### src/rtl/clk_div_ctrl_if.sv
// Host-side command and divisor-configuration bundle for clk_div_ctrl.
// The host drives commands and offers divisors; the divider returns cfg_ready.
interface clk_div_ctrl_if #(
    parameter int unsigned WIDTH = 32
);
    logic             cmd_run;
    logic             cmd_pause;
    logic             cmd_step;
    logic             cmd_stop;
    logic             cfg_valid;
    logic [WIDTH-1:0] cfg_div;
    logic             cfg_ready;

    modport master (
        output cmd_run, cmd_pause, cmd_step, cmd_stop, cfg_valid, cfg_div,
        input  cfg_ready
    );

    modport slave (
        input  cmd_run, cmd_pause, cmd_step, cmd_stop, cfg_valid, cfg_div,
        output cfg_ready
    );
endinterface

### src/rtl/clk_div_ctrl.sv
// Run-controlled, reprogrammable half-period divider producing clk_N and a
// registered tick strobe aligned with each clk_N rising edge.
module clk_div_ctrl #(
    parameter int unsigned WIDTH       = 32,
    parameter int unsigned DEFAULT_DIV = 50_000_000
) (
    input  logic              clk,
    input  logic              rst_n,
    clk_div_ctrl_if.slave     bus,
    output logic              clk_N,
    output logic              tick,
    output logic [1:0]        state,
    output logic              busy
);
    typedef enum logic [1:0] {
        IDLE  = 2'd0,
        RUN   = 2'd1,
        PAUSE = 2'd2,
        STEP  = 2'd3
    } state_t;

    state_t           state_q, state_d;
    logic [WIDTH-1:0] cnt, div_q, div_p;
    logic             pend;
    logic             counting, boundary, apply_pend, accept;

    assign counting   = (state_q == RUN) || (state_q == STEP);
    // A stop in the same cycle suppresses the boundary entirely.
    assign boundary   = counting && !bus.cmd_stop && (cnt == div_q - WIDTH'(1));
    assign apply_pend = pend && (!counting || boundary);
    assign accept     = bus.cfg_valid && !pend;

    assign bus.cfg_ready = !pend;
    assign state         = state_q;
    assign busy          = counting;

    always_ff @(posedge clk) begin
        if (!rst_n) begin
            state_q <= IDLE;
        end else begin
            state_q <= state_d;
        end
    end

    always_comb begin
        state_d = state_q;
        unique case (state_q)
            IDLE: begin
                if (bus.cmd_stop)      state_d = IDLE;
                else if (bus.cmd_run)  state_d = RUN;
                else if (bus.cmd_step) state_d = STEP;
            end
            RUN: begin
                if (bus.cmd_stop)       state_d = IDLE;
                else if (bus.cmd_pause) state_d = PAUSE;
            end
            PAUSE: begin
                if (bus.cmd_stop)      state_d = IDLE;
                else if (bus.cmd_run)  state_d = RUN;
                else if (bus.cmd_step) state_d = STEP;
            end
            STEP: begin
                if (bus.cmd_stop)       state_d = IDLE;
                else if (bus.cmd_pause) state_d = PAUSE;
                else if (bus.cmd_run)   state_d = RUN;
                else if (boundary)      state_d = PAUSE;
            end
            default: state_d = IDLE;
        endcase
    end

    always_ff @(posedge clk) begin
        if (!rst_n) begin
            cnt   <= '0;
            div_q <= WIDTH'(DEFAULT_DIV);
            div_p <= '0;
            pend  <= 1'b0;
            clk_N <= 1'b0;
            tick  <= 1'b0;
        end else begin
            tick <= 1'b0;
            if (bus.cmd_stop) begin
                cnt   <= '0;
                clk_N <= 1'b0;
            end else if (boundary) begin
                cnt   <= '0;
                clk_N <= ~clk_N;
                tick  <= ~clk_N;
            end else if (counting) begin
                cnt <= cnt + WIDTH'(1);
            end else if (pend) begin
                // Retune while idle/paused restarts a full-length half-period.
                cnt <= '0;
            end

            if (apply_pend) begin
                div_q <= div_p;
                pend  <= 1'b0;
            end else if (accept) begin
                div_p <= (bus.cfg_div == '0) ? WIDTH'(1) : bus.cfg_div;
                pend  <= 1'b1;
            end
        end
    end
endmodule

### src/flat_wrapper.sv
// flat-port wrapper written by rule: the top's interface ports become plain ports
module clk_div_ctrl_flat 
#(
    parameter int unsigned WIDTH       = 32,
    parameter int unsigned DEFAULT_DIV = 50_000_000
)
  (clk, rst_n, clk_N, tick, state, busy, bus_cmd_run, bus_cmd_pause, bus_cmd_step, bus_cmd_stop, bus_cfg_valid, bus_cfg_div, bus_cfg_ready);
  clk_div_ctrl_if #(.WIDTH(WIDTH)) bus_i ();
  input  logic clk;
  input  logic rst_n;
  output logic clk_N;
  output logic tick;
  output logic [1:0] state;
  output logic busy;
  input wire logic [$bits(bus_i.cmd_run)-1:0] bus_cmd_run;
  input wire logic [$bits(bus_i.cmd_pause)-1:0] bus_cmd_pause;
  input wire logic [$bits(bus_i.cmd_step)-1:0] bus_cmd_step;
  input wire logic [$bits(bus_i.cmd_stop)-1:0] bus_cmd_stop;
  input wire logic [$bits(bus_i.cfg_valid)-1:0] bus_cfg_valid;
  input wire logic [$bits(bus_i.cfg_div)-1:0] bus_cfg_div;
  output wire logic [$bits(bus_i.cfg_ready)-1:0] bus_cfg_ready;
  assign bus_i.cmd_run = bus_cmd_run;
  assign bus_i.cmd_pause = bus_cmd_pause;
  assign bus_i.cmd_step = bus_cmd_step;
  assign bus_i.cmd_stop = bus_cmd_stop;
  assign bus_i.cfg_valid = bus_cfg_valid;
  assign bus_i.cfg_div = bus_cfg_div;
  assign bus_cfg_ready = bus_i.cfg_ready;
  clk_div_ctrl #(.WIDTH(WIDTH), .DEFAULT_DIV(DEFAULT_DIV)) u_core (.clk(clk), .rst_n(rst_n), .bus(bus_i), .clk_N(clk_N), .tick(tick), .state(state), .busy(busy));
endmodule
### config.mk
export PLATFORM = ihp-sg13g2
export DESIGN_NAME = clk_div_ctrl_flat
export DESIGN_NICKNAME = d
export VERILOG_FILES = /design/src/rtl/clk_div_ctrl_if.sv /design/src/rtl/clk_div_ctrl.sv /design/src/flat_wrapper.sv
export SDC_FILE = /design/constraint.sdc
export NUM_CORES = 1
export LEC_CHECK = 0
export ABC_AREA = 0
export BUFFER_PORTS_ARGS = -buffer_cell sg13g2_buf_2
export CAP_MARGIN = 20
export CELL_PAD_IN_SITES_DETAIL_PLACEMENT = 1
export CELL_PAD_IN_SITES_GLOBAL_PLACEMENT = 1
export CORE_MARGIN = 20
export CORE_UTILIZATION = 40
export CTS_CLUSTER_SIZE = 7
export DETAILED_ROUTE_END_ITERATION = 8
export PLACE_DENSITY_LB_ADDON = 0.1
export SLEW_MARGIN = 40
export SYNTH_ARGS = -nofsm -noshare
export SYNTH_HDL_FRONTEND = slang
export SYNTH_SLANG_ARGS = --single-unit
export TNS_END_PERCENT = 30
### constraint.sdc
create_clock -name clk -period 2.75 [get_ports clk]
set_clock_uncertainty 0.1 [all_clocks]
set_input_delay 0.4125 -clock clk [delete_from_list [all_inputs] [get_ports clk]]
set_output_delay 0.4125 -clock clk [all_outputs]
set_load 0.03 [all_outputs]
### ihp-sg13g2_excerpts/config.mk
# Excerpt of ihp-sg13g2/config.mk
# The design's config.mk overrides what is set with ?=.
export DONT_USE_CELLS += \
sg13g2_lgcp_1 \
sg13g2_sighold \
sg13g2_slgcp_1 \
sg13g2_dfrbp_2
export IO_PLACER_V ?= Metal2
export IO_PLACER_H ?= Metal3
export CORE_MARGIN ?= 17.5
export PLACE_DENSITY ?= 0.65
export MIN_ROUTING_LAYER    ?= Metal2
export MAX_ROUTING_LAYER    ?= Metal5
### ihp-sg13g2_excerpts/tech.lef
# Excerpt of ihp-sg13g2/lef/sg13g2_tech.lef
LAYER Metal1
  TYPE ROUTING ;
  DIRECTION HORIZONTAL ;
  PITCH 0.42 ;
  WIDTH 0.16 ;
END Metal1
LAYER Metal2
  TYPE ROUTING ;
  DIRECTION VERTICAL ;
  PITCH 0.48 ;
  WIDTH 0.20 ;
END Metal2
LAYER Metal3
  TYPE ROUTING ;
  DIRECTION HORIZONTAL ;
  PITCH 0.42 ;
  WIDTH 0.20 ;
END Metal3
LAYER Metal4
  TYPE ROUTING ;
  DIRECTION VERTICAL ;
  PITCH 0.48 ;
  WIDTH 0.20 ;
END Metal4
LAYER Metal5
  TYPE ROUTING ;
  DIRECTION HORIZONTAL ;
  PITCH 0.42 ;
  WIDTH 0.20 ;
END Metal5
# Excerpt of ihp-sg13g2/lef/sg13g2_stdcell.lef
SITE CoreSite
  CLASS CORE ;
  SIZE 0.48 BY 3.78 ;
END CoreSite
### ihp-sg13g2_excerpts/setRC.tcl
# Excerpt of ihp-sg13g2/setRC.tcl
# Resistance in kohm and capacitance in pF, per um of wire. Final timing uses extracted values instead.
set_layer_rc -layer Metal2 -resistance 2.53519E-03 -capacitance 1.69121E-04
set_layer_rc -layer Metal3 -resistance 1.54329E-03 -capacitance 1.82832E-04
set_layer_rc -layer Metal4 -resistance 6.31424E-04 -capacitance 1.66454E-04
set_layer_rc -layer Metal5 -resistance 6.84051E-04 -capacitance 8.57431E-05
set_wire_rc -signal -resistance 2.07259E-03 -capacitance 1.73072E-04
set_wire_rc -clock -resistance 2.48603E-03 -capacitance 1.44812E-04
### ihp-sg13g2_excerpts/cells.lib
/* Parts of the Liberty data used for synthesis and timing (excerpt, values as in the source).
   Cells: for some kinds of gate, the type with the most instances after synthesis of the first run.
   Some cells of the worst setup path after layout of the first run are included. Delay tables are
   given for some arcs of that path. Everything else is left out. */
/* ihp-sg13g2/lib/sg13g2_stdcell_typ_1p20V_25C.lib */
library (sg13g2_stdcell_typ_1p20V_25C) {
  delay_model : table_lookup;
  capacitive_load_unit (1,pf);
  leakage_power_unit : "1pW";
  time_unit : "1ns";
  voltage_unit : "1V";
  input_threshold_pct_fall : 50;
  input_threshold_pct_rise : 50;
  nom_temperature : 25;
  nom_voltage : 1.2;
  output_threshold_pct_fall : 50;
  output_threshold_pct_rise : 50;
  slew_lower_threshold_pct_fall : 20;
  slew_lower_threshold_pct_rise : 20;
  slew_upper_threshold_pct_fall : 80;
  slew_upper_threshold_pct_rise : 80;
  operating_conditions (sg13g2_stdcell_typ_1p20V_25C) {
    process : 1;
    temperature : 25;
    voltage : 1.2;
  }
  lu_table_template (TIMING_DELAY_7x7ds1) {
    variable_1 : input_net_transition;
    variable_2 : total_output_net_capacitance;
  }
  cell (sg13g2_and2_1) {
    area : 9.072;
    cell_leakage_power : 137.61;
    pin (X) {
      direction : "output";
      function : "(A*B)";
    }
    pin (A) {
      direction : "input";
      capacitance : 0.00254256;
    }
    pin (B) {
      direction : "input";
      capacitance : 0.00253612;
    }
  }
  cell (sg13g2_dfrbpq_1) {
    area : 48.9888;
    cell_leakage_power : 510.516;
    pin (Q) {
      direction : "output";
      function : "IQ";
      timing () {
        related_pin : "CLK";
        timing_sense : non_unate;
        timing_type : rising_edge;
        cell_fall (TIMING_DELAY_7x7ds1) {
          index_1 ("0.0186, 0.0966, 0.174, 0.3294, 0.6408, 1.263, 2.5074");
          index_2 ("0.001, 0.0234, 0.039, 0.0648, 0.108, 0.18, 0.3");
          values ( \
            "0.154285, 0.209118, 0.243731, 0.300859, 0.396453, 0.555453, 0.820278", \
            "0.191894, 0.246853, 0.281603, 0.338701, 0.434144, 0.593605, 0.857955", \
            "0.217177, 0.272107, 0.306819, 0.363899, 0.459339, 0.618299, 0.883161", \
            "0.253708, 0.308658, 0.343414, 0.400468, 0.495945, 0.654813, 0.919667", \
            "0.304544, 0.359502, 0.394272, 0.451322, 0.546755, 0.705678, 0.97054", \
            "0.373717, 0.428682, 0.463415, 0.520528, 0.615938, 0.774976, 1.03977", \
            "0.460282, 0.51517, 0.549932, 0.607023, 0.702482, 0.861511, 1.12629" \
          );
        }
      }
    }
    pin (CLK) {
      direction : "input";
      capacitance : 0.00276968;
    }
    pin (D) {
      direction : "input";
      capacitance : 0.00141962;
    }
    pin (RESET_B) {
      direction : "input";
      capacitance : 0.00508666;
    }
    ff (IQ,IQN) {
      clear : "RESET_B'";
      clocked_on : "CLK";
      next_state : "D";
    }
  }
  cell (sg13g2_mux2_1) {
    area : 18.144;
    cell_leakage_power : 246.339;
    pin (X) {
      direction : "output";
      function : "(!S*A0)+(S*A1)";
    }
    pin (A0) {
      direction : "input";
      capacitance : 0.00278055;
    }
    pin (A1) {
      direction : "input";
      capacitance : 0.00288461;
    }
    pin (S) {
      direction : "input";
      capacitance : 0.00505031;
    }
  }
  cell (sg13g2_nand2_1) {
    area : 7.2576;
    cell_leakage_power : 81.2456;
    pin (Y) {
      direction : "output";
      function : "!(A*B)";
    }
    pin (A) {
      direction : "input";
      capacitance : 0.00288593;
    }
    pin (B) {
      direction : "input";
      capacitance : 0.00297812;
    }
  }
  cell (sg13g2_nand4_1) {
    area : 10.8864;
    pin (Y) {
      direction : "output";
      function : "!(A*B*C*D)";
      timing () {
        related_pin : "B";
        timing_sense : negative_unate;
        timing_type : combinational;
        cell_fall (TIMING_DELAY_7x7ds1) {
          index_1 ("0.0186, 0.0966, 0.174, 0.3294, 0.6408, 1.263, 2.5074");
          index_2 ("0.001, 0.0234, 0.039, 0.0648, 0.108, 0.18, 0.3");
          values ( \
            "0.0712232, 0.249198, 0.371532, 0.573904, 0.912287, 1.4768, 2.41725", \
            "0.0971045, 0.281225, 0.404159, 0.607289, 0.945852, 1.51009, 2.45048", \
            "0.115536, 0.311595, 0.435433, 0.638403, 0.97753, 1.54208, 2.48256", \
            "0.142168, 0.366828, 0.495835, 0.701153, 1.0408, 1.60588, 2.54714", \
            "0.179651, 0.458491, 0.602686, 0.821321, 1.16821, 1.73442, 2.67545", \
            "0.235331, 0.597597, 0.774187, 1.02576, 1.4034, 1.98936, 2.93715", \
            "0.322433, 0.80121, 1.02814, 1.34115, 1.78887, 2.44142, 3.4374" \
          );
        }
      }
    }
    pin (A) {
      direction : "input";
      capacitance : 0.00287103;
    }
    pin (B) {
      direction : "input";
      capacitance : 0.00301034;
    }
    pin (C) {
      direction : "input";
      capacitance : 0.00302907;
    }
    pin (D) {
      direction : "input";
      capacitance : 0.00299934;
    }
  }
  cell (sg13g2_or4_1) {
    area : 14.5152;
    pin (X) {
      direction : "output";
      function : "(A+B+C+D)";
      timing () {
        related_pin : "A";
        timing_sense : positive_unate;
        timing_type : combinational;
        cell_fall (TIMING_DELAY_7x7ds1) {
          index_1 ("0.0186, 0.0966, 0.174, 0.3294, 0.6408, 1.263, 2.5074");
          index_2 ("0.001, 0.0234, 0.039, 0.0648, 0.108, 0.18, 0.3");
          values ( \
            "0.186325, 0.273292, 0.314355, 0.376627, 0.47518, 0.635858, 0.90263", \
            "0.21251, 0.299456, 0.341238, 0.403, 0.501472, 0.662333, 0.928837", \
            "0.231399, 0.318971, 0.360401, 0.422785, 0.520952, 0.681753, 0.948369", \
            "0.259576, 0.349301, 0.391453, 0.454151, 0.552887, 0.713769, 0.980452", \
            "0.297874, 0.392412, 0.436033, 0.500334, 0.599201, 0.760749, 1.0277", \
            "0.342544, 0.448359, 0.494647, 0.560988, 0.661532, 0.823234, 1.09098", \
            "0.390952, 0.517973, 0.570618, 0.642783, 0.748923, 0.912335, 1.18113" \
          );
        }
      }
    }
    pin (A) {
      direction : "input";
      capacitance : 0.00258785;
    }
    pin (B) {
      direction : "input";
      capacitance : 0.00249715;
    }
    pin (C) {
      direction : "input";
      capacitance : 0.00246439;
    }
    pin (D) {
      direction : "input";
      capacitance : 0.00238229;
    }
  }
}
### Use of the excerpt's cells after synthesis of the first run

Cells by type:

| cell type | number | area of all instances (um^2) |
|---|---|---|
| dfrbpq_1 | 101 | 4947.9 |
| nand2_1 | 61 | 442.7 |
| mux2_1 | 49 | 889.1 |
| and2_1 | 48 | 435.5 |
| nand4_1 | 13 | 141.5 |
| or4_1 | 9 | 130.6 |
| other types (31) | 451 | 4778.3 |
| total | 732 | 11765.6 |

### Cell delays on the worst setup path of the routed design of the first run

Extracted parasitics: loads include the wires, and delays are computed at the effective capacitance, not at the whole load.

| launch | value |
|---|---|
| path type | register to register |
| clock arrival at the launching flip-flop | 0.3013 ns |

Arcs:

| cell type | timing arc | transitions | wire delay to the input (ns) | input slew (ns) | fanout | output load (pF) | arc delay (ns) |
|---|---|---|---|---|---|---|---|
| dfrbpq_1 | CLK -> Q | rise -> fall | 0.0000 | 0.0307 | 5 | 0.0195 | 0.2053 |
| or4_1 | A -> X | fall -> fall | 0.0001 | 0.0674 | 8 | 0.0418 | 0.3375 |
| or4_1 | C -> X | fall -> fall | 0.0009 | 0.1555 | 4 | 0.0278 | 0.3074 |
| buf_1 | A -> X | fall -> fall | 0.0007 | 0.1172 | 7 | 0.0344 | 0.1723 |
| nor2_1 | A -> Y | fall -> rise | 0.0004 | 0.1125 | 1 | 0.0068 | 0.1045 |
| mux4_1 | S1 -> X | rise -> fall | 0.0001 | 0.0967 | 1 | 0.0042 | 0.1532 |
| o21ai_1 | A2 -> Y | fall -> rise | 0.0000 | 0.0429 | 3 | 0.0172 | 0.1830 |
| nand4_1 | B -> Y | rise -> fall | 0.0004 | 0.1983 | 2 | 0.0104 | 0.2035 |
| nand2b_2 | B -> Y | fall -> rise | 0.0001 | 0.1601 | 4 | 0.0233 | 0.0996 |
| buf_2 | A -> X | rise -> rise | 0.0003 | 0.0808 | 8 | 0.0562 | 0.1693 |
| buf_2 | A -> X | rise -> rise | 0.0016 | 0.1212 | 8 | 0.0642 | 0.1969 |
| nor2_2 | A -> Y | rise -> fall | 0.0008 | 0.1372 | 1 | 0.0050 | 0.0652 |

| at the end point | value |
|---|---|
| data arrival time | 2.5045 ns |
| data required time | 2.8324 ns |
| path slack | 0.3278 ns |

==> summary.md, run 1 <==
| Metric | Value |
|---|---|
| Status | `finished, violations left` |
| Failing checks | `fanout limit` |
| Hpwl dp | `about 18 mm` |
| Syn Area/Cell | `between 15 and 20 sq um` |
| Nets@finish | `about 920` |
| Via/cell ratio | `a little under 6` |
| Crit-path leading delay family | `simple AND/OR/NAND/NOR gates` |
| CTS Buf Count | `17` |
| Final max-slew violation count | `0` |
| Metal3 WL | `about 10 mm` |
| Total Wirelength | `about 23 mm` |
| Compound-gate portion of the synthesized area | `under 10%` |
| DRC | `0` |
| Lkg Pwr | `914 nW` |
| Clock sink count | `101` |
| Clock power share | `36.8%` |
| Cell breakdown of the critical path | `or4_1 -> or4_1 -> buf_1 -> nor2_1 -> mux4_1 -> o21ai_1 -> nand4_1 -> nand2b_2 -> buf_2 -> buf_2 -> nor2_2` |
| Warnings from Yosys | `1` |
| Finished Layout Cells | `~890` |
| R2r setup slk | `around 0.33 ns` |
| Critical path class | `reg -> reg` |
| Final hold vios | `0` |
| CP endpoint kind | `flop` |
| Syn Inst Count | `roughly 730` |
| Post-synthesis simple-gate area fraction | `between 30% and 40%` |
| Initial antenna violation count | `0` |
| Post-synthesis mux area share | `just under 8%` |
| DR WL/cell | `26.0 um` |
| Main combinational cell family by area after synthesis | `simple AND/OR/NAND/NOR gates` |
| Via count | `5249` |
| Cell variety after synth | `37` |
| Hold buffers post-CTS | `0` |
| Max-fanout violation count | `1` |
| Clock latency at the later pin of the worst-skew pair | `~0.3 ns` |
| Commonest cells after routing, fill and taps aside | `dfrbpq_1 (101), tiehi (101), nand2_1 (61)` |
| Die height | `between 200 and 250 um` |
| Vias in the first global route | `between 5k and 6k` |
| Root Buffer | `buf_8` |
| Full die area | `around 0.045 sq mm` |
| Post-synthesis xor/xnor area fraction | `roughly 5.4%` |
| Reg power frac | `roughly 56%` |
| Diodes inserted | `0` |
| Ranking of synthesized cells by area | `dfrbpq_1 (42%), mux2_1 (7.6%), nand2b_1 (4.6%)` |
| Critical path required time | `around 2.8 ns` |
| Synth area leader | `dfrbpq_1` |
| Power density over the cells | `272 mW/mm^2` |
| Min Tclk post-route | `approximately 2.4 ns` |
| Worst EP arrival | `between 2 and 3 ns` |
| Crit path largest cell delay | `between 0.3 and 0.4 ns` |
| Worst path slowest cell | `or4_1` |
| Filler Cell Count | `1988` |
| Final Cell Area | `between 0.01 and 0.015 sq mm` |
| Port buffer count | `44` |
| Htree depth | `4` |
| GR Overflow Total | `0` |
| Largest net degree at the start of global routing | `17` |
| Sequential share of the synthesized area | `42.1%` |
| Main flop type after synthesis | `dfrbpq_1` |
| Placed insts | `860` |
| Initial Util | `41.4%` |
| Pin slew with the least headroom to its limit | `between 0.4 and 0.5 ns` |
| Global Route Usage Sum | `roughly 7.2%` |
| # Max-Cap Violations | `0` |
| Final Util | `47.1%` |
| Setup TNS | `0 ns` |
| Power Total | `around 0.0036 W` |
| Unrepaired setup endpoints after global routing | `false` |
| IO Pins | `45` |
| CORE AREA | `around 0.028 sq mm` |
| Startpoint types | `flop` |
| Metal4 routed WL | `a little over 800 um` |
| Area grow syn2layout | `13.8%` |
| Global placement routability congestion | `approximately 0.53` |
| Fmax | `between 400 and 500 MHz` |
| CP bufs+invs | `3` |
| Clock slew at reported path FFs | `0.03 ns` |
| Relative slew slack | `roughly four fifths` |
| Drt pass-1 iters | `4` |
| Chip Width | `~210 um` |
| Int Power | `a little over 0.003 W` |
| Worst min path class | `reg -> reg` |
| CTS tree | `built` |
| First-pass GRT wire length | `37.6 mm` |
| Row count | `44` |
| Sw Ratio | `17.1%` |
| Final antenna-violating net count | `0` |
| Metal2 wire length | `approximately 12 mm` |
| Peak supply drop | `around 4.8 mV` |
| Post-Synthesis Cell Area | `approximately 0.012 sq mm` |
| Setup Fix Bufs, Post-CTS | `0` |
| Comb power frac | `6.7%` |
| Yosys reg bits | `between 100 and 150` |
| Setup-failing EPs final | `0` |
| Share of the synthesized area in the top cell type | `a little over two fifths` |
| Post-CTS resize count | `0` |
| Fin crit share | `88.1%` |
| Share of layout cells above drive strength 1 | `11.7%` |
| Tapcell Cnt | `0` |
| Dpl cell area | `0.0126 sq mm` |
| Starting DRT DRC Count | `~200` |
| Worst-path fanout max | `8` |
| Clock Path Buffers | `2` |
| Net switching power | `0.000624 W` |
## synthesized netlist by cell type, types with 9 or more instances
library cell  number
a21oi_1           46
a22oi_1           22
and2_1            48
and4_1            13
buf_1             46
buf_2             12
dfrbpq_1         101
inv_1             15
mux2_1            49
nand2_1           61
nand2b_1          60
nand3_1           27
nand3b_1          11
nand4_1           13
nor2_1            22
nor2_2            29
nor2b_1           10
nor3_1            16
nor4_1            22
or3_1             12
or4_1              9
xnor2_1           26
xor2_1            18
## power groups by stage
stage | clock, W | combinational [W] | sequential (W)
2_1_floorplan | 0 | 0.000197 | 0.00206
3_3_place_gp | 0 | 0.000237 | 0.00208
3_5_place_dp | 0 | 0.000243 | 0.00208
4_1_cts | 0.00138 | 0.000244 | 0.00206
5_1_grt | 0.00144 | 0.000274 | 0.00207
6_report | 0.00134 | 0.000245 | 0.00206
## stage by stage
stage,worst slack (ns),hold slack [ns]
after floorplan,0.758,0.181
after global placement,0.364,0.172
final,0.328,0.186
after CTS,0.286,0.165
after detailed placement,0.291,0.177
after global routing,0.120,0.170
## cell families (layout without fill, tap and decap cells)
family | after synthesis | after routing
xor+xnor | 44 | 44
simple gates | 372 | 372
buf+inv | 81 | 137
compound gates | 83 | 83
other cells | 1 | 101
mux | 50 | 50
flops | 101 | 101
## final cells by class
class,count,area [sq um],area share (%)
Clock buffer,17,749,5.60
Clock inverter,11,59.9,0.447
Inverter,15,81.6,0.610
Multi-Input combinational cell,549,6040,45.1
Sequential cell,101,4950,37.0
Tie cell,101,733,5.48
Timing Repair Buffer,94,771,5.76
## path summary, 6_finish.rpt
kind,from,endpoint,cells after the start
min reg2reg,u_core.clk_N,u_core.tick,1
max reg2reg,u_core.div_q[0],u_core.cnt[3],11
max,u_core.div_q[0],u_core.cnt[3],11
min,u_core.clk_N,u_core.tick,1
## per-layer routing
metal | track usage (%) | part of all wire, %
Metal5 | 0 | 0
Metal4 | 0.534 | 3.5
Metal3 | 11.5 | 44
Metal2 | 17.6 | 53
## registers in the layout, indices dropped and copies added, names as in the netlist
name,flops
u_core.pend,1
u_core.state,2
u_core.div_p,32
u_core.cnt,32
u_core.div_q,32
u_core.tick,1
u_core.clk_N,1
No activity file was read; power rests on OpenSTA's default activity.
==> run 2: changes to the inputs <==
--- a/config.mk
+++ b/config.mk
@@ -14,7 +14,7 @@
 export CORE_UTILIZATION = 40
 export CTS_CLUSTER_SIZE = 7
 export DETAILED_ROUTE_END_ITERATION = 8
-export PLACE_DENSITY_LB_ADDON = 0.1
+export PLACE_DENSITY = 0.77
 export SLEW_MARGIN = 40
 export SYNTH_ARGS = -nofsm -noshare
 export SYNTH_HDL_FRONTEND = slang
==> summary.md, run 2 (synthesis gave the netlist of run 1 again) <==
| Metric | Value |
|---|---|
| Pin slew with the least headroom to its limit | `0.445 ns (-0.0308 ns)` |
| First-pass GRT wire length | `35.0 mm (-7.1%)` |
| Min Tclk post-route | `2.49 ns (+0.0722 ns)` |
| Clock slew at reported path FFs | `0.03 ns (about the same)` |
| Clock Path Buffers | `2 (unchanged)` |
| Most common cell on crit path | `mux2_1` |
| Worst EP arrival | `2.58 ns (+0.08 ns)` |
| Cell breakdown of the critical path | `nor4_1 -> nand4_1 -> nor4_2 -> mux2_1 -> a22oi_1 -> and3_1 -> a21oi_2 -> buf_2 -> buf_1 -> mux2_1` |
| Sw Ratio | `16.8% (-0.33 points)` |
| Clock latency at the later pin of the worst-skew pair | `0.30 ns (about the same)` |
| Diodes inserted | `0 (unchanged)` |
| Critical path class | `reg -> reg` |
| Final hold vios | `0 (unchanged)` |
| Initial Util | `41.4% (unchanged)` |
| CTS tree | `built` |
| DR WL/cell | `24.2 um (-7.2%)` |
| DRC | `0 (unchanged)` |
| Tapcell Cnt | `0 (unchanged)` |
| Most crowded layer after global routing | `Metal2` |
| Vias in the first global route | `5557 (-4.3%)` |
| Global placement routability congestion | `0.513 (-3.1%)` |
| CTS Buf Count | `17 (unchanged)` |
| Total Wirelength | `21.6 mm (-6.5%)` |
| Crit-path leading delay family | `simple AND/OR/NAND/NOR gates` |
| Filler Cell Count | `1990 (+0.10%)` |
| Relative slew slack | `82.2% (+1.2 points)` |
| Via count | `5195 (-1.0%)` |
| Grt Metal2 use | `17.1% (-0.49 points)` |
| Worst path slowest cell | `nand4_1` |
| Die height | `212 um (unchanged)` |
| Int Power | `0.00302 W (about the same)` |
| Via/cell ratio | `5.80 (-1.8%)` |
| Initial antenna violation count | `0 (unchanged)` |
| Global Route Usage Sum | `6.70% (-0.53 points)` |
| Share of layout cells above drive strength 1 | `11.4% (-0.32 points)` |
| Max-fanout violation count | `1 (unchanged)` |
| Fin crit share | `90.7% (+2.6 points)` |
| GR Overflow Total | `0 (unchanged)` |
| Largest regs | `u_core.cnt (32), u_core.div_p (32), u_core.div_q (32)` |
| Clock power share | `36.6% (-0.2 points)` |
| Hold buffers post-CTS | `0 (unchanged)` |
| Status | `finished, violations left` |
| Power density over the cells | `270 mW/mm^2 (-0.88%)` |
| Setup-failing EPs final | `0 (unchanged)` |
| Failing checks | `fanout limit` |
| IO Pins | `45 (unchanged)` |
| Worst min path class | `in -> reg` |
| Setup TNS | `0 ns (unchanged)` |
| Htree depth | `4 (unchanged)` |
| Port buffer count | `44 (unchanged)` |
| Lkg Pwr | `910 nW (-0.46%)` |
| Sequential Area | `0.00495 sq mm (unchanged)` |
| Hpwl dp | `17.2 mm (-5.6%)` |
| Commonest cells after routing, fill and taps aside | `dfrbpq_1 (101), tiehi (101), nand2_1 (61)` |
| Root Buffer | `buf_8` |
| Net switching power | `0.000610 W (-2.3%)` |
| CP endpoint kind | `flop` |
| CP bufs+invs | `2 (-1)` |
| Full die area | `0.0447 sq mm (unchanged)` |
| Final antenna-violating net count | `0 (unchanged)` |
| Area of the multi-input gates | `0.00605 sq mm (+0.12%)` |
| Row count | `44 (unchanged)` |
| Final max-slew violation count | `0 (unchanged)` |
| Nets@finish | `925 (+0.76%)` |
| Fmax | `401 MHz (-2.9%)` |
| Startpoint types | `flop` |
| Area grow syn2layout | `14.3%` |
| Power Total | `0.00363 W (-0.39%)` |
| Starting DRT DRC Count | `219 (+12%)` |
| Reg power frac | `56.7% (+0.2 points)` |
| # Max-Cap Violations | `0 (unchanged)` |
| Chip Width | `212 um (unchanged)` |
| Worst-path fanout max | `8 (unchanged)` |
| GRT Metal4 Usage | `0% (-0.53 points)` |
| Drt pass-1 iters | `4 (unchanged)` |
| Unrepaired setup endpoints after global routing | `false` |
| Crit path largest cell delay | `0.32 ns (-0.02 ns)` |
| Routing usage on Metal3 | `10.4% (-1.1 points)` |
| Critical path required time | `2.83 ns (about the same)` |
| Peak supply drop | `12.1 mV (+150%)` |
| Clock sink count | `101 (unchanged)` |
| Comb power frac | `6.7% (about the same)` |
| CORE AREA | `0.0284 sq mm (unchanged)` |
| Largest net degree at the start of global routing | `17 (unchanged)` |
==> run 2: cell count changes in the layout (fill, tap and decap cells not counted), sizes merged <==
| cell | delta |
|---|---|
| buf | +7 |
==> run 2: final cells by class <==
class                      count  share of cell area (%)
multi-input combinational    549                    45.0
timing repair buffer         101                    6.18
clock inverter                11                   0.445
tie                          101                    5.45
clock buffer                  17                    5.57
sequential                   101                    36.8
inverter                      15                   0.607
==> run 2: timing repair <==
action                     in CTS  in global routing
resized for setup               0                  1
setup buffers                   0                  2
setup endpoints to repair       0                  8
==> run 2: final timing paths <==
check	startpoint	endpoint	slack, ns	depth (start not counted)
min reg2reg	u_core.div_p[19]	u_core.div_p[19]	0.20	2
max reg2reg	u_core.div_q[23]	u_core.div_q[8]	0.26	10
min	bus_cfg_div[5]	u_core.div_p[5]	0.19	3
max	u_core.div_q[23]	u_core.div_q[8]	0.26	10
==> run 2: worst min-delay path, delay by kind of cell <==
| kind | cells | cell delay [ns] |
|---|---|---|
| AO/OA/AOI/OAI | 1 | 0.05 |
| buffers and inverters | 1 | 0.06 |
| AND/OR/NAND/NOR | 1 | 0.03 |
==> run 2: layer usage <==
layer	vias to the layer above	routed length, um	share of wire [%]
Metal4	0	307	1.4
Metal5	-	0	0
Metal2	2342	12000	55
Metal1	2814	-	-
Metal3	39	9330	43
==> run 2: power by group through the flow <==
| stage | sequential (W) | clock (W) | combinational, W |
|---|---|---|---|
| after floorplan | 0.00206 | 0 | 0.000197 |
| after global placement | 0.00208 | 0 | 0.000239 |
| after detailed placement | 0.00208 | 0 | 0.000242 |
| after CTS | 0.00206 | 0.00136 | 0.000243 |
| after global routing | 0.00206 | 0.00142 | 0.000272 |
| final | 0.00206 | 0.00133 | 0.000245 |
==> run 2: stage by stage <==
step                      worst slack (ns)  area [sq um]  instances  hold WS [ns]  utilization (%)
after floorplan                      0.758         12500        832         0.181                -
final                                0.256         13500        895         0.188             47.3
after global placement               0.399         12600        864         0.193             44.3
after detailed placement             0.204         12600        865         0.195             44.4
after CTS                            0.205         13400        893         0.163             47.2
after global routing                0.0784         13500        895         0.157             47.3
==> run 3: changes to the inputs <==
--- a/config.mk
+++ b/config.mk
@@ -8,7 +8,7 @@
 export ABC_AREA = 0
 export BUFFER_PORTS_ARGS = -buffer_cell sg13g2_buf_2
 export CAP_MARGIN = 20
-export CELL_PAD_IN_SITES_DETAIL_PLACEMENT = 1
+export CELL_PAD_IN_SITES_DETAIL_PLACEMENT = 0
 export CELL_PAD_IN_SITES_GLOBAL_PLACEMENT = 1
 export CORE_MARGIN = 20
 export CORE_UTILIZATION = 40
==> summary.md, run 3 (synthesis gave the netlist of run 1 again) <==
| Metric | Value |
|---|---|
| Top sig layer | `Metal5` |
| Filler Cell Count | `1700 (-15%)` |
| CTS tree | `built` |
| Hold Slack | `0.184 ns (-0.00446 ns)` |
| Largest regs | `u_core.cnt (32), u_core.div_p (32), u_core.div_q (32)` |
| Clock latency at the later pin of the worst-skew pair | `0.30 ns (about the same)` |
| Total Wirelength | `20.0 mm (-7.5%)` |
| Share of layout cells above drive strength 1 | `11.3% (-0.086 points)` |
| Metal2 wire length | `10.6 mm (-11%)` |
| Pre-CTS setup slack | `0.180 ns (-0.0241 ns)` |
| Power density over the cells | `270 mW/mm^2 (+0.13%)` |
| Reg2reg path depth | `11 (+1)` |
| DR WL/cell | `22.4 um (-7.3%)` |
| Area grow syn2layout | `14.1%` |
| Via count | `5069 (-2.4%)` |
| Full die area | `0.0447 sq mm (unchanged)` |
| Lkg Pwr | `997 nW (+9.6%)` |
| Root Buffer | `buf_8` |
| Largest net degree at the start of global routing | `17 (unchanged)` |
| Tapcell Cnt | `0 (unchanged)` |
| Nets@finish | `923 (-0.22%)` |
| Final Util | `47.2% (-0.11 points)` |
| Hpwl dp | `16.0 mm (-7.5%)` |
| Die height | `212 um (unchanged)` |
| GR Overflow Total | `0 (unchanged)` |
| Failing checks | `fanout limit` |
| Port buffer count | `44 (unchanged)` |
| Startpoint types | `flop` |
| Global Route Usage Sum | `6.26% (-0.44 points)` |
| Final WS setup | `0.232 ns (-0.0241 ns)` |
| Initial Util | `41.4% (unchanged)` |
| CORE AREA | `0.0284 sq mm (unchanged)` |
| Hold buffers post-CTS | `0 (unchanged)` |
| Drt pass-1 iters | `4 (unchanged)` |
| Max-fanout violation count | `1 (unchanged)` |
| Unrepaired setup endpoints after global routing | `false` |
| Diodes inserted | `0 (unchanged)` |
| Clock slew at reported path FFs | `0.03 ns (about the same)` |
| Vias in the first global route | `5372 (-3.3%)` |
| Pin slew with the least headroom to its limit | `0.429 ns (-0.0164 ns)` |
| Chip Width | `212 um (unchanged)` |
| Worst EP arrival | `2.60 ns (+0.02 ns)` |
| Row count | `44 (unchanged)` |
| Fin crit share | `91.6% (+0.88 points)` |
| Global placement routability congestion | `0.513 (unchanged)` |
| Clock sink count | `101 (unchanged)` |
| Clock Path Buffers | `2 (unchanged)` |
| DRC | `0 (unchanged)` |
| Final antenna-violating net count | `0 (unchanged)` |
| CP endpoint kind | `flop` |
| Relative slew slack | `82.9% (+0.65 points)` |
| Setup TNS | `0 ns (unchanged)` |
| Starting DRT DRC Count | `242 (+11%)` |
| Setup-failing EPs final | `0 (unchanged)` |
| Status | `finished, violations left` |
| CTS Buf Count | `17 (unchanged)` |
| Initial antenna violation count | `0 (unchanged)` |
| Peak supply drop | `3.29 mV (-73%)` |
| Worst-path fanout max | `8 (unchanged)` |
| Setup Fix Bufs, Post-CTS | `0 (unchanged)` |
| Fmax | `397 MHz (-0.96%)` |
| Worst min path class | `in -> reg` |
| Hold-critical path depth | `3 (unchanged)` |
| Via/cell ratio | `5.68 (-2.2%)` |
| Metal4 routed WL | `344 um (+12%)` |
| Metal3 WL | `9.00 mm (-3.6%)` |
| Min Tclk post-route | `2.52 ns (+0.0241 ns)` |
| # Max-Cap Violations | `0 (unchanged)` |
| Final hold vios | `0 (unchanged)` |
| Critical path class | `reg -> reg` |
| Htree depth | `4 (unchanged)` |
| IO Pins | `45 (unchanged)` |
| Commonest cells after routing, fill and taps aside | `dfrbpq_1 (101), tiehi (101), nand2_1 (61)` |
| Final max-slew violation count | `0 (unchanged)` |
| First-pass GRT wire length | `32.8 mm (-6.1%)` |
| Critical path required time | `2.83 ns (about the same)` |
==> run 3: changes by cell type in the layout (fill, tap and decap cells not counted) <==
cell / change
buf_8: -1
buf_1: -1
==> run 3: critical path, cell delays in order, from the launching register on <==
cell	delay (ns)
dfrbpq_1	0.20
or4_1	0.34
nor4_2	0.37
buf_1	0.16
a21oi_1	0.08
nor4_2	0.21
nor4_2	0.09
and2_1	0.10
a21oi_2	0.16
buf_2	0.14
buf_1	0.22
mux2_1	0.21
==> run 3: per-stage QoR <==
stage / cells / total power [W] / instance area (sq um)
6_report: 893 / 0.00363 / 13400
5_1_grt: 893 / 0.00375 / 13400
4_1_cts: 893 / 0.00366 / 13400
3_5_place_dp: 865 / 0.00232 / 12600
3_3_place_gp: 864 / 0.00232 / 12600
2_1_floorplan: 832 / 0.00226 / 12500
==> run 3: final timing paths <==
| kind | startpoint | to | slack [ns] |
|---|---|---|---|
| max | u_core.div_q[1] | u_core.div_q[2] | 0.23 |
| max reg2reg | u_core.div_q[1] | u_core.div_q[2] | 0.23 |
| min | bus_cfg_div[5] | u_core.div_p[5] | 0.18 |
| min reg2reg | u_core.div_p[19] | u_core.div_p[19] | 0.20 |
==> run 3: power breakdown <==
part | internal, W | switching, W | total (W)
registers | 0.00203 | 0.0000293 | 0.00206
logic | 0.000110 | 0.000132 | 0.000242
clock network | 0.000883 | 0.000445 | 0.00133
==> run 3: what timing repair did <==
| item | 4_1_cts | 5_1_grt |
|---|---|---|
| setup endpoints to repair | 0 | 8 |
| resized for setup | 0 | 1 |
| endpoints found under the hold margin | 0 | 0 |
==> run 3: final cells by class <==
type                    count  area, sq um  area share (%)
inverters                  15         81.6           0.608
repair buffers             99          800            5.96
flip-flops and latches    101         4950            36.9
multi-input cells         549         6050            45.1
tie cells                 101          733            5.46
clock buffers              17          749            5.58
clock inverters            11         59.9           0.446
==> run 3: metal layers <==
layer   global-route usage (%)  vias to the layer above
Metal5                       0                        -
Metal2                    15.4                     2202
Metal3                    10.2                       59
Metal4                       0                        4
Metal1                       -                     2804
